## src/rtl/cla5_manchester.sv

```systemverilog
// rtl/cla5_manchester.sv - 5-bit carry-lookahead adder with a static Manchester carry chain
//
// Purpose:
//   Unsigned 5-bit adder. Per-bit generate/propagate/kill signals steer a
//   static Manchester carry chain. Sum and carry outputs are combinational.
//   A registered copy of the result is provided for pipelined datapaths.
//   Group generate/propagate outputs allow cascading into wider adders.
//
// Ports:
//   clk    in   1  clock for the registered result copy
//   rst    in   1  asynchronous active-high reset, clears S_r/Cout_r only
//   A      in   5  operand A
//   B      in   5  operand B
//   Cin    in   1  carry into bit 0
//   S      out  5  combinational sum, A+B+Cin mod 32
//   Cout   out  1  combinational carry out of bit 4
//   Pg     out  1  group propagate, AND of all per-bit propagates
//   Gg     out  1  group generate, carry out of bit 4 with Cin forced to 0
//   S_r    out  5  S registered on rising clk
//   Cout_r out  1  Cout registered on rising clk

module cla5_manchester (
    input  logic       clk,
    input  logic       rst,
    input  logic [4:0] A,
    input  logic [4:0] B,
    input  logic       Cin,
    output logic [4:0] S,
    output logic       Cout,
    output logic       Pg,
    output logic       Gg,
    output logic [4:0] S_r,
    output logic       Cout_r
);

    logic [4:0] p;
    logic [4:0] g;
    logic [4:0] k;
    logic [5:0] c;
    logic [5:0] cz;

    assign p = A ^ B;
    assign g = A & B;
    assign k = ~A & ~B;

    // Each stage either generates a carry, kills it, or passes the incoming
    // carry through. Exactly one of g/k/p is set per bit, so the mux below
    // is a plain static pass/generate/kill switch.
    // The cz chain runs the same stages with a zero carry-in to give Gg.
    always_comb begin
        c     = '0;
        cz    = '0;
        c[0]  = Cin;
        cz[0] = 1'b0;
        for (int i = 0; i < 5; i++) begin
            if (g[i]) begin
                c[i+1]  = 1'b1;
                cz[i+1] = 1'b1;
            end else if (k[i]) begin
                c[i+1]  = 1'b0;
                cz[i+1] = 1'b0;
            end else begin
                c[i+1]  = c[i];
                cz[i+1] = cz[i];
            end
        end
    end

    assign S    = p ^ c[4:0];
    assign Cout = c[5];
    assign Pg   = &p;
    assign Gg   = cz[5];

    always_ff @(posedge clk or posedge rst) begin
        if (rst) begin
            S_r    <= '0;
            Cout_r <= 1'b0;
        end else begin
            S_r    <= S;
            Cout_r <= Cout;
        end
    end

endmodule

```

## config.mk

```make
export PLATFORM = asap7
export DESIGN_NAME = cla5_manchester
export DESIGN_NICKNAME = d
export VERILOG_FILES = /design/src/rtl/cla5_manchester.sv
export SDC_FILE = /design/constraint.sdc
export NUM_CORES = 1
export LEC_CHECK = 0
export ABC_AREA = 1
export BUFFER_PORTS_ARGS = -buffer_cell BUFx2_ASAP7_75t_R
export CAP_MARGIN = 20
export CORE_AREA = 1 1 5.1 5.3
export CORNER = WC
export DETAILED_ROUTE_END_ITERATION = 7
export DIE_AREA = 0 0 6.1 6.3
export PLACE_DENSITY_LB_ADDON = 0.25
export SETUP_SLACK_MARGIN = 30.0
export SYNTH_ARGS = -nofsm -noshare
export SYNTH_HDL_FRONTEND = slang
export SYNTH_SLANG_ARGS = --single-unit
```

## constraint.sdc

```tcl
# times in ps, capacitances in fF
create_clock -name clk -period 420 [get_ports clk]
set_input_delay 42 -clock clk [delete_from_list [all_inputs] [get_ports clk]]
set_output_delay 42 -clock clk [all_outputs]
set_load 0.5 [all_outputs]
```

=== Word-level counts from Yosys, hierarchy flattened ===
Cells that the tools add are included.

* Register bits: 6
* Bits of input ports: 13
* Output and inout port bits: 14
* Word-level logic and storage cells: 28

* Multiplexer cells: 19
* Bitwise gates (word level): 6
* Reductions and logical operators: 1

{| class="wikitable"
|+ Operators with widths
! kind !! count
|-
| 2-to-1 mux 1 bit || 19
|-
| bitwise AND 5 bit || 2
|-
| NOT 5 bit || 2
|-
| bitwise XOR 5 bit || 2
|-
| AND reduction 5 bit || 1
|}

=== Depth between registers and ports, before layout ===
Gate-level depths: netlist of run 1.

* Word-level depth: 12
* Depth in mapped cells: 8
* Depth with buffers taken out: 8

=== Worst setup path after synthesis of run 1 ===
No wires, ideal clock.

* Path kind: input-to-output
* From: input B[0]
* To: output S[4]
* Arrival: 341.3 ps
* Slack: 36.7 ps
* Cell stages on the path: 8
* Path through: INVx1 FAx1 INVx1 FAx1 INVx1 FAx1 FAx1 FAx1

* Longest elaborated chain between the ends: 11
* Elaborated cells between the ends (all ways): 12

{| class="wikitable"
|+ Ends and longest elaborated chain
! what !! line !! RTL
|-
| start: declaration || 26 || <nowiki>input logic [4:0] B,</nowiki>
|-
| NOT 5 bit || 44 || <nowiki>assign k = ~A & ~B;</nowiki>
|-
| bitwise AND 5 bit || 44 ||
|-
| 2-to-1 mux 1 bit || 59 || <nowiki>end else if (k[i]) begin</nowiki>
|-
| 2-to-1 mux 1 bit * || 56 || <nowiki>if (g[i]) begin</nowiki>
|-
| 2-to-1 mux 1 bit * || 59 ||
|-
| 2-to-1 mux 1 bit * || 56 ||
|-
| 2-to-1 mux 1 bit * || 59 ||
|-
| 2-to-1 mux 1 bit * || 56 ||
|-
| 2-to-1 mux 1 bit * || 59 ||
|-
| 2-to-1 mux 1 bit * || 56 ||
|-
| bitwise XOR 5 bit * || 69 || <nowiki>assign S = p ^ c[4:0];</nowiki>
|-
| end: declaration || 28 || <nowiki>output logic [4:0] S,</nowiki>
|}

Every way passes the cells marked *; elsewhere a longest branch is shown, timed or not.

=== Worst setup path in the final report of run 1 ===
* From: input Cin
* To: output S[4]

* Longest elaborated chain between the ends: 9

{| class="wikitable"
|+ Ends and longest elaborated chain
! what !! line !! RTL
|-
| start: declaration || 27 || <nowiki>input logic Cin,</nowiki>
|-
| 2-to-1 mux 1 bit || 59 ||
|-
| 2-to-1 mux 1 bit || 56 ||
|-
| 2-to-1 mux 1 bit || 59 ||
|-
| 2-to-1 mux 1 bit || 56 ||
|-
| 2-to-1 mux 1 bit || 59 ||
|-
| 2-to-1 mux 1 bit || 56 ||
|-
| 2-to-1 mux 1 bit || 59 ||
|-
| 2-to-1 mux 1 bit || 56 ||
|-
| bitwise XOR 5 bit || 69 ||
|}

No other way between the ends.

==> results.rst, run 1 <==
.. list-table::
   :header-rows: 1

   * - Metric
     - Value
   * - Area of the core
     - 16.4 sq um
   * - Post-route setup slack
     - -35.6 ps
   * - Die Width
     - 6.10 microns
   * - Critical Path Source Type
     - primary input
   * - Achievable clock frequency
     - 2.20 GHz
   * - TritonCTS clock tree
     - built
   * - Sequential area share after synthesis
     - 33.7%
   * - Share of layout cells above drive strength 1
     - 51.5%
   * - Buf+Inv Stages, Crit Path
     - 5
   * - PnR Total Power
     - 48.7 uW
   * - Sum of routed wire length over all layers
     - 118 microns
   * - Final period utilization
     - 108%
   * - Cells after Synth
     - 52
   * - Avg WL per Cell
     - 0.929 microns
   * - Critical path start-end classification
     - primary input to output pin
   * - Number of hold violations in the final report
     - 0
   * - Critical path cell sequence
     - BUFx12f, INVx5, FAx1, INVx1, FAx1, INVx1, FAx1, FAx1, FAx1, BUFx2
   * - Signed area change from the synthesized netlist to the final layout
     - 68.7%
   * - Post-synthesis average cell area
     - 0.130 sq um
   * - Max rail drop VDD
     - 1.28 mV
   * - Synth unique cells
     - 13
   * - Fillers
     - 94
   * - Placer Congestion
     - 0.472
   * - IO Pins
     - 27
   * - Violation count after the first detailed-route iteration
     - 10
   * - Pwr per Cell Area
     - 4280 nW/um^2
   * - Cell family with the largest share of critical-path delay
     - adder cells
   * - Flops & latches, synth
     - 6
   * - Critical path arrival
     - 414 ps
   * - CP required
     - 378 ps
   * - Wire length of the first global-routing pass
     - 194 microns
   * - Quantity of I/O buffers inserted on ports
     - 26
   * - Layout Cells excl Fill
     - 127
   * - Final period demand of the worst path
     - 456 ps
   * - Critical path capture point type
     - output pin
   * - Maximum number of pins on one net before global-route repair
     - 7
   * - Share of the core filled with cells
     - 69.4%
   * - First-pass DRT Iterations
     - 2
   * - Clock-pin slew on the worst setup and hold paths
     - 18 ps
   * - Most common cell on crit path
     - FAx1_ASAP7_75t_R
   * - H-Tree Depth
     - 1
   * - Final setup vio count
     - 2
   * - Buffer depth of the longest clock path
     - 2
   * - GR Overflow Total
     - 0
   * - Vias after detailed routing
     - 510
   * - Critical-path top delay cell
     - FAx1_ASAP7_75t_R
   * - Row Count
     - 15
   * - Total half-perimeter wirelength after legalization and detailed placement
     - 104 microns
   * - Die Area
     - 38.4 sq um
   * - Worst slew pin tran
     - 88.1 ps
   * - Final layout net count
     - 117
   * - Max-slew violations
     - 0
   * - Post-Synthesis Cell Area
     - 6.75 sq um
   * - Detail Route Antenna Nets
     - 0
   * - Synthesis warning total
     - 1
   * - Root Driver
     - BUFx2_ASAP7_75t_R
   * - Total global-route track usage
     - 4.21%
   * - Number of global-route vias before repair
     - 530
   * - Starting density of the core
     - 41.2%
   * - Num Clock Sinks
     - 6
   * - Area after DPL
     - 10.2 sq um
   * - Max-slew headroom
     - 72.5%
   * - Via-per-instance ratio
     - 4.02
   * - Largest stage delay on the critical path
     - 87 ps
   * - DRC violation count after routing
     - 0
   * - Setup repair after global routing missed its margin
     - true
   * - Maximum fanout count along the critical path
     - 2
   * - Placed Instances
     - 120
   * - Worst setup timing slack at the placement stage
     - -56.6 ps
   * - Leakage
     - 0.103 uW
   * - # hold bufs at CTS
     - 0
   * - Max-cap violations
     - 0
   * - Die boundary height
     - 6.30 microns
   * - Worst min-delay path category
     - primary input to async pin
   * - Violations in the final reports
     - setup timing
   * - Antenna Diode Count
     - 0
   * - Outcome
     - finished, violations left
   * - Number of logic stages on the critical path including buffering
     - 10
   * - Final instance area
     - 11.4 sq um
   * - Num CTS Buffers
     - 3
-- cells in the final DEF, fill, tap and decap left out, drive strengths merged --
cell	instances
AOI21	1
FA	5
XNOR2	1
INV	19
TIEHI	6
NOR2	6
NOR3	1
DFFASRHQN	6
BUF	40
OAI21	1
XOR2	4
AOI22	1
NAND2	6
-- per-stage QoR --
stage	hold WS, ps	setup TNS, ps
2_1_floorplan	33.0	0
3_3_place_gp	62.9	-108
3_5_place_dp	62.7	-147
4_1_cts	3.22	-101
5_1_grt	2.38	-104
6_report	3.94	-46.9
-- synth_stat cells, drive strengths merged --
cell type / n / area share (%)
INV: 19 / 12
DFFASRHQN: 6 / 34
NAND2: 6 / 8.6
NOR2: 6 / 7.8
FA: 5 / 15
XOR2: 4 / 9.5
AOI21: 1 / 1.7
AOI22: 1 / 2.2
NOR3: 1 / 4.3
OAI21: 1 / 1.7
TIEHI: 1 / 0.65
XNOR2: 1 / 2.4
-- routing by layer --
layer | routed length [microns] | vias up | track usage [%]
M7 | 0 | - | 0
M6 | 0 | 0 | 0
M5 | 15 | 0 | 5.01
M4 | 19 | 15 | 2.64
M3 | 55 | 31 | 7.00
M2 | 28 | 250 | 6.57
M1 | - | 214 | -
-- flip-flops by register name (all words and copies together) (netlist names) --
signal,flops
S_r,5
Cout_r,1
-- cells by family after synthesis --
group           count (synthesis)  synth area share, %
simple gates                   13                 20.7
compound gates                  3                 5.62
fa+ha+maj                       5                 15.1
other cells                     1                0.648
flops                           6                 33.7
buf+inv                        19                 12.3
xor+xnor                        5                 11.9
-- area by class of cell --
cell class              count  area [sq um]  area share, %
flip-flops and latches      6          2.27           20.0
repair buffers             37          3.21           28.2
inverters                  19         0.948           8.32
tie cells                   6         0.262           2.30
clock buffers               3         0.219           1.92
multi-input cells          26          3.60           31.6
well taps                  30         0.875           7.68
-- worst paths after layout --
kind	startpoint	endpoint
hold / removal	rst	S_r[1]
setup / recovery	Cin	S[4]
max in group asynchronous	rst	S_r[3]
min in group clk	Cin	S_r[0]
-- timing repair --
action                                 4_1_cts  5_1_grt
pin swaps                                    5        4
setup endpoints to repair                    4        6
endpoints found under the hold margin        0        0
setup buffers                                3        2
resized for setup                           21        2
-- report_power, final --
part	leakage, uW	internal, uW	switching (uW)
logic	0.0855	13.5	9.97
clock network	0.00283	5.62	4.38
registers	0.0150	14.6	0.590
total	0.103	33.7	14.9
Note: power is estimated with default switching activity, not from simulation.
==> run 2: changes to the inputs <==
--- a/config.mk
+++ b/config.mk
@@ -10,6 +10,7 @@
 export CAP_MARGIN = 20
 export CORE_AREA = 1 1 5.1 5.3
 export CORNER = WC
+export CTS_BUF_LIST = BUFx8_ASAP7_75t_R BUFx16f_ASAP7_75t_R
 export DETAILED_ROUTE_END_ITERATION = 7
 export DIE_AREA = 0 0 6.1 6.3
 export PLACE_DENSITY_LB_ADDON = 0.25
==> results.rst, run 2 (synthesis gave the netlist of run 1 again) <==
.. list-table::
   :header-rows: 1

   * - Metric
     - Value
   * - Commonest cells after routing, fill and taps aside
     - BUFx2_ASAP7_75t_R (31), INVx1_ASAP7_75t_R (16), DFFASRHQNx1_ASAP7_75t_R (6), TIEHIx1_ASAP7_75t_R (6), NOR2x1_ASAP7_75t_R (6) (was BUFx2_ASAP7_75t_R (33), INVx1_ASAP7_75t_R (16), DFFASRHQNx1_ASAP7_75t_R (6), TIEHIx1_ASAP7_75t_R (6), NOR2x1_ASAP7_75t_R (6))
   * - Final layout net count
     - 118 (was 117)
   * - CP required
     - 378 ps (about the same)
   * - Max-slew violations
     - 0 (unchanged)
   * - Quantity of I/O buffers inserted on ports
     - 26 (unchanged)
   * - Net Switching
     - 15.8 uW (was 14.9 uW)
   * - Fillers
     - 94 (unchanged)
   * - Max-cap violations
     - 0 (unchanged)
   * - Number of hold violations in the final report
     - 0 (unchanged)
   * - Placer Congestion
     - 0.472 (unchanged)
   * - First-pass DRT Iterations
     - 2 (unchanged)
   * - Starting density of the core
     - 41.2% (unchanged)
   * - Final period demand of the worst path
     - 459 ps (was 456 ps)
   * - Detail Route Antenna Nets
     - 0 (unchanged)
   * - Storage cell area
     - 2.27 sq um (unchanged)
   * - Critical path arrival
     - 417 ps (was 414 ps)
   * - Achievable clock frequency
     - 2.18 GHz (was 2.20 GHz)
   * - Maximum number of pins on one net before global-route repair
     - 7 (unchanged)
   * - Total global-route track usage
     - 4.48% (was 4.21%)
   * - Maximum fanout count along the critical path
     - 2 (unchanged)
   * - Violation count after the first detailed-route iteration
     - 6 (was 10)
   * - Hold Slack
     - 0.470 ps (was 3.94 ps)
   * - Clk network pwr share
     - 37.8% (was 20.5%)
   * - Root Driver
     - BUFx8_ASAP7_75t_R (was BUFx2_ASAP7_75t_R)
   * - GR Overflow Total
     - 0 (unchanged)
   * - Avg WL per Cell
     - 0.977 microns (was 0.929 microns)
   * - Total half-perimeter wirelength after legalization and detailed placement
     - 104 microns (unchanged)
   * - Sum of routed wire length over all layers
     - 125 microns (was 118 microns)
   * - Area after DPL
     - 10.2 sq um (unchanged)
   * - Post-Route Setup TNS
     - -67.5 ps (was -46.9 ps)
   * - DRC violation count after routing
     - 0 (unchanged)
   * - Outcome
     - finished, violations left (unchanged)
   * - Commonest non-fill, non-tap cell in the layout
     - BUFx2_ASAP7_75t_R (unchanged)
   * - Cell-internal power
     - 47.3 uW (was 33.7 uW)
   * - Fraction of power spent switching nets
     - 25.0% (was 30.7%)
   * - Worst min-delay path category
     - primary input to async pin (unchanged)
   * - Share of layout cells above drive strength 1
     - 52.0% (was 51.5%)
   * - Die Width
     - 6.10 microns (unchanged)
   * - Final period utilization
     - 109% (was 108%)
   * - Area of the core
     - 16.4 sq um (unchanged)
   * - Final instance area
     - 11.8 sq um (was 11.4 sq um)
   * - TritonCTS clock tree
     - built (unchanged)
   * - Num CTS Buffers
     - 3 (unchanged)
   * - Num Clock Sinks
     - 6 (unchanged)
   * - Pwr per Cell Area
     - 5380 nW/um^2 (was 4280 nW/um^2)
   * - IO Pins
     - 27 (unchanged)
   * - Combinational share of power
     - 38.2% (was 48.3%)
   * - Antenna Diode Count
     - 0 (unchanged)
   * - Critical path start-end classification
     - primary input to output pin (unchanged)
   * - Max rail drop VDD
     - 2.04 mV (was 1.28 mV)
   * - Number of flip-flops in the largest register
     - 5 (unchanged)
   * - Via-per-instance ratio
     - 4.13 (was 4.02)
   * - Share of the core filled with cells
     - 71.7% (was 69.4%)
   * - Worst slew pin tran
     - 87.8 ps (was 88.1 ps)
   * - Clock-pin slew on the worst setup and hold paths
     - 14 ps (was 18 ps)
   * - Setup repair after global routing missed its margin
     - true (unchanged)
   * - Post-route setup slack
     - -39.1 ps (was -35.6 ps)
   * - Wire length of the first global-routing pass
     - 204 microns (was 194 microns)
   * - Violations in the final reports
     - setup timing (unchanged)
   * - Die Area
     - 38.4 sq um (unchanged)
   * - Leakage
     - 0.111 uW (was 0.103 uW)
   * - Final setup vio count
     - 2 (unchanged)
   * - Critical Path Source Type
     - primary input (unchanged)
   * - Vias after detailed routing
     - 528 (was 510)
   * - Buffer depth of the longest clock path
     - 2 (unchanged)
   * - Number of global-route vias before repair
     - 546 (was 530)
   * - Critical path capture point type
     - output pin (unchanged)
   * - Share of power burned in registers
     - 24.0% (was 31.1%)
   * - Die boundary height
     - 6.30 microns (unchanged)
   * - Signed area change from the synthesized netlist to the final layout
     - 74.3% (was 68.7%)
   * - Registers with the most flip-flops
     - S_r: 5 flops, Cout_r: 1 flops (unchanged)
   * - Row Count
     - 15 (unchanged)
   * - Multi-input logic area
     - 3.60 sq um (unchanged)
   * - Largest reg by FF count
     - S_r (unchanged)
   * - Max-slew headroom
     - 72.6% (was 72.5%)
   * - H-Tree Depth
     - 1 (unchanged)
## run 2: cell type report
cell class	count	area share (%)
Inverter	19	8.05
Sequential cell	6	19.3
Tap cell	30	7.43
Multi-Input combinational cell	26	30.6
Timing Repair Buffer	38	27.9
Tie cell	6	2.23
Clock buffer	3	4.46
## run 2: critical path, cell delays in order
cell,delay (ps)
BUFx12f_ASAP7_75t_R,17
INVx5_ASAP7_75t_R,8
FAx1_ASAP7_75t_R,31
INVx1_ASAP7_75t_R,26
FAx1_ASAP7_75t_R,33
INVx1_ASAP7_75t_R,26
FAx1_ASAP7_75t_R,46
FAx1_ASAP7_75t_R,51
FAx1_ASAP7_75t_R,89
BUFx2_ASAP7_75t_R,46
## run 2: worst max-delay path by stage
stage | startpoint | end | slack [ps] | depth (start not counted)
global route | Cin | S[4] | -58 | 10
finish | Cin | S[4] | -39 | 10
floorplan | B[0] | S[4] | 37 | 8
detailed placement | B[0] | S[4] | -57 | 10
CTS | Cin | S[4] | -50 | 10
global placement | B[0] | S[4] | -47 | 10
## run 2: power groups by stage
stage / combinational (uW) / sequential [uW] / clock [uW]
5_1_grt: 25.6 / 15.3 / 25.3
4_1_cts: 23.9 / 15.2 / 24.1
3_5_place_dp: 20.4 / 15.4 / 0
3_3_place_gp: 20.3 / 15.3 / 0
2_1_floorplan: 9.91 / 15.3 / 0
6_report: 24.2 / 15.2 / 23.9
## run 2: per-stage QoR
| step | setup WS, ps | power [uW] | std cells |
|---|---|---|---|
| detailed placement | -56.6 | 35.8 | 120 |
| global route | -57.8 | 66.2 | 128 |
| global placement | -47.3 | 35.6 | 120 |
| finish | -39.1 | 63.3 | 128 |
| CTS | -50.5 | 63.2 | 127 |
| floorplan | 36.7 | 25.2 | 57 |
## run 2: routing by layer
metal	global-route usage [%]	wire [microns]
M6	0	0
M7	0	0
M2	6.99	29
M4	2.98	19
M5	5.44	16
M3	7.24	60
## run 2: repair_timing
item,CTS,global route
gates resized for setup,21,2
hold endpoints to repair,0,0
endpoints found under the setup margin,4,6
setup buffers,4,2
hold buffers,0,0
pin swaps,5,4
==> run 3: changes to the inputs <==
--- a/config.mk
+++ b/config.mk
@@ -5,7 +5,7 @@
 export SDC_FILE = /design/constraint.sdc
 export NUM_CORES = 1
 export LEC_CHECK = 0
-export ABC_AREA = 1
+export ABC_AREA = 0
 export BUFFER_PORTS_ARGS = -buffer_cell BUFx2_ASAP7_75t_R
 export CAP_MARGIN = 20
 export CORE_AREA = 1 1 5.1 5.3
==> results.rst, run 3 <==
.. list-table::
   :header-rows: 1

   * - Metric
     - Value
   * - Final layout net count
     - 105 (was 118)
   * - Worst min-delay path category
     - primary input to async pin (unchanged)
   * - Critical Path Sink
     - S[4] (unchanged)
   * - Buf+Inv Stages, Crit Path
     - 5 (unchanged)
   * - Number of logic stages on the critical path including buffering
     - 10 (unchanged)
   * - IO Pins
     - 27 (unchanged)
   * - Cells after Synth
     - 44 (was 52)
   * - DRC violation count after routing
     - 0 (unchanged)
   * - Most common cell in the synthesized netlist
     - INVx1_ASAP7_75t_R (unchanged)
   * - Sum of routed wire length over all layers
     - 111 microns (was 125 microns)
   * - Registers with the most flip-flops
     - S_r: 5 flops, Cout_r: 1 flops (unchanged)
   * - Worst slew pin tran
     - 81.8 ps (was 87.8 ps)
   * - TritonCTS clock tree
     - built (unchanged)
   * - Row Count
     - 15 (unchanged)
   * - Top-area cell type share of the netlist area
     - 39.1% (was 33.7%)
   * - Synthesis warning total
     - 1 (unchanged)
   * - Post-Synthesis Cell Area
     - 5.82 sq um (was 6.75 sq um)
   * - First-pass DRT Iterations
     - 2 (unchanged)
   * - Post-route setup slack
     - -26.5 ps (was -39.1 ps)
   * - Root Driver
     - BUFx8_ASAP7_75t_R (unchanged)
   * - Avg WL per Cell
     - 0.965 microns (was 0.977 microns)
   * - H-Tree Depth
     - 1 (unchanged)
   * - Max-slew violations
     - 0 (unchanged)
   * - Total half-perimeter wirelength after legalization and detailed placement
     - 106 microns (was 104 microns)
   * - Leading area contributor after synthesis
     - DFFASRHQNx1_ASAP7_75t_R (unchanged)
   * - Outcome
     - finished, violations left (unchanged)
   * - Flops & latches, synth
     - 6 (unchanged)
   * - # hold bufs at CTS
     - 0 (unchanged)
   * - Post-Route Setup TNS
     - -26.5 ps (was -67.5 ps)
   * - Antenna Diode Count
     - 0 (unchanged)
   * - Signed area change from the synthesized netlist to the final layout
     - 79.0% (was 74.3%)
   * - Num Clock Sinks
     - 6 (unchanged)
   * - Final setup vio count
     - 1 (was 2)
   * - Leakage
     - 0.0981 uW (was 0.111 uW)
   * - Critical path start-end classification
     - primary input to output pin (unchanged)
   * - Share of layout cells above drive strength 1
     - 52.9% (was 52.0%)
   * - Die Area
     - 38.4 sq um (unchanged)
   * - Largest stage delay on the critical path
     - 83 ps (was 89 ps)
   * - Buffer depth of the longest clock path
     - 2 (unchanged)
   * - Async set-or-reset flop fraction in the synthesized netlist
     - 100% (unchanged)
   * - Leading register cell type out of synthesis
     - DFFASRHQNx1_ASAP7_75t_R (unchanged)
   * - Vias after detailed routing
     - 478 (was 528)
   * - Wire length of the first global-routing pass
     - 205 microns (was 204 microns)
   * - Setup repair after global routing missed its margin
     - true (unchanged)
   * - Detail Route Antenna Nets
     - 0 (unchanged)
   * - Number of hold violations in the final report
     - 0 (unchanged)
   * - Max-cap violations
     - 0 (unchanged)
   * - Final period demand of the worst path
     - 446 ps (was 459 ps)
   * - Commonest cells after routing, fill and taps aside
     - BUFx2_ASAP7_75t_R (28), INVx1_ASAP7_75t_R (16), DFFASRHQNx1_ASAP7_75t_R (6), TIEHIx1_ASAP7_75t_R (6), FAx1_ASAP7_75t_R (5) (was BUFx2_ASAP7_75t_R (31), INVx1_ASAP7_75t_R (16), DFFASRHQNx1_ASAP7_75t_R (6), TIEHIx1_ASAP7_75t_R (6), NOR2x1_ASAP7_75t_R (6))
   * - Worst setup timing slack at the placement stage
     - -49.3 ps (was -56.6 ps)
   * - Post-synthesis average cell area
     - 0.132 sq um (was 0.130 sq um)
   * - Final period utilization
     - 106% (was 109%)
   * - Starting density of the core
     - 35.5% (was 41.2%)
   * - Critical path capture point type
     - output pin (unchanged)
   * - Critical path arrival
     - 404 ps (was 417 ps)
   * - Synth unique cells
     - 15 (was 13)
   * - Critical path cell sequence
     - BUFx12f, INVx5, FAx1, INVx1, FAx1, INVx1, FAx1, FAx1, FAx1, BUFx2 (unchanged)
   * - Die Width
     - 6.10 microns (unchanged)
   * - Leading post-synthesis cells by cell area
     - DFFASRHQNx1_ASAP7_75t_R (39%), FAx1_ASAP7_75t_R (18%), INVx1_ASAP7_75t_R (14%), OA22x2_ASAP7_75t_R (5.0%), OA211x2_ASAP7_75t_R (4.0%) (was DFFASRHQNx1_ASAP7_75t_R (34%), FAx1_ASAP7_75t_R (15%), INVx1_ASAP7_75t_R (12%), XOR2x2_ASAP7_75t_R (9.5%), NOR2x1_ASAP7_75t_R (7.8%))
   * - Maximum number of pins on one net before global-route repair
     - 7 (unchanged)
   * - Commonest cells in the netlist
     - INVx1_ASAP7_75t_R (19), DFFASRHQNx1_ASAP7_75t_R (6), FAx1_ASAP7_75t_R (5) (was INVx1_ASAP7_75t_R (19), DFFASRHQNx1_ASAP7_75t_R (6), NOR2x1_ASAP7_75t_R (6))
   * - Maximum fanout count along the critical path
     - 2 (unchanged)
   * - GR Overflow Total
     - 0 (unchanged)
   * - Placer Congestion
     - 0.474 (was 0.472)
   * - Hold Slack
     - 1.12 ps (was 0.470 ps)
   * - Fillers
     - 101 (was 94)
   * - Pwr per Cell Area
     - 5630 nW/um^2 (was 5380 nW/um^2)
   * - Commonest non-fill, non-tap cell in the layout
     - BUFx2_ASAP7_75t_R (unchanged)
   * - Sequential area share after synthesis
     - 39.1% (was 33.7%)
   * - Largest reg by FF count
     - S_r (unchanged)
   * - Number of flip-flops in the largest register
     - 5 (unchanged)
   * - Die boundary height
     - 6.30 microns (unchanged)
   * - Violations in the final reports
     - setup timing (unchanged)
   * - Critical-path top delay cell
     - FAx1_ASAP7_75t_R (unchanged)
   * - Clock-pin slew on the worst setup and hold paths
     - 14 ps (about the same)
   * - Max rail drop VDD
     - 2.03 mV (was 2.04 mV)
   * - Number of global-route vias before repair
     - 555 (was 546)
   * - Via-per-instance ratio
     - 4.16 (was 4.13)
   * - Area after DPL
     - 9.24 sq um (was 10.2 sq um)
   * - CP required
     - 378 ps (about the same)
   * - Final instance area
     - 10.4 sq um (was 11.8 sq um)
   * - Achievable clock frequency
     - 2.24 GHz (was 2.18 GHz)
   * - Cell family with the largest share of critical-path delay
     - adder cells (unchanged)
   * - Total global-route track usage
     - 4.38% (was 4.48%)
   * - Most common cell on crit path
     - FAx1_ASAP7_75t_R (unchanged)
   * - Max-slew headroom
     - 74.4% (was 72.6%)
   * - Critical path startpoint
     - B[0] (was Cin)
   * - Violation count after the first detailed-route iteration
     - 12 (was 6)
   * - Num CTS Buffers
     - 3 (unchanged)
   * - Area of the core
     - 16.4 sq um (unchanged)
   * - Critical Path Source Type
     - primary input (unchanged)
   * - PnR Total Power
     - 58.6 uW (was 63.3 uW)
   * - Quantity of I/O buffers inserted on ports
     - 26 (unchanged)
run 3: changes by cell type after synthesis, moves of 2 or more:
cell	delta
NAND2x1_ASAP7_75t_R	-4
XOR2x2_ASAP7_75t_R	-3
OA22x2_ASAP7_75t_R	+2
OA211x2_ASAP7_75t_R	+2
NOR2x1_ASAP7_75t_R	-6
run 3: worst min path at each step:
stage | cells past startpoint | slack (ps) | startpoint | endpoint
6_report | 2 | 1 | rst | S_r[3]
5_1_grt | 2 | 5 | rst | S_r[3]
3_3_place_gp | 2 | 63 | rst | S_r[1]
4_1_cts | 2 | 2 | rst | S_r[3]
2_1_floorplan | 1 | 33 | rst | Cout_r
3_5_place_dp | 2 | 64 | rst | S_r[1]
run 3: routing by layer:
metal | global-route usage, % | part of all wire, % | wire length, microns
M2 | 6.76 | 23 | 26
M3 | 7.57 | 47 | 52
M4 | 3.90 | 19 | 21
M5 | 3.81 | 9.0 | 10
M6 | 0 | 0 | 0
M7 | 0 | 0 | 0
run 3: report_power, final:
group	switching (uW)	internal [uW]
clock	4.67	18.8
sequential	0.624	14.6
combinational	8.15	11.7
run 3: cell families after synthesis:
| group | count (synthesis) | share of synthesized area (%) |
|---|---|---|
| AO/OA/AOI/OAI | 8 | 17.5 |
| XOR/XNOR | 2 | 5.76 |
| adder cells (fa/ha/maj) | 5 | 17.5 |
| buffers and inverters | 19 | 14.3 |
| flip-flops | 6 | 39.1 |
| other | 1 | 0.752 |
| AND/OR/NAND/NOR | 3 | 5.01 |
run 3: cell type report:
class	instances	area [sq um]	area share, %
clock buffers	3	0.525	5.04
flip-flops and latches	6	2.27	21.8
multi-input cells	18	2.67	25.6
repair buffers	33	2.86	27.5
well taps	30	0.875	8.40
tie cells	6	0.262	2.52
inverters	19	0.948	9.10
run 3: timing repair:
action                                  in CTS  in global routing
endpoints found under the setup margin       4                  5
resized for setup                           17                  3
setup buffers                                0                  1
pin swaps                                    5                  5
hold endpoints to repair                     0                  0
run 3: metrics by stage:
step           instances  utilization [%]
2_1_floorplan         49                -
4_1_cts              114             62.8
5_1_grt              115             63.5
3_3_place_gp         111             56.4
3_5_place_dp         111             56.4
6_report             115             63.5
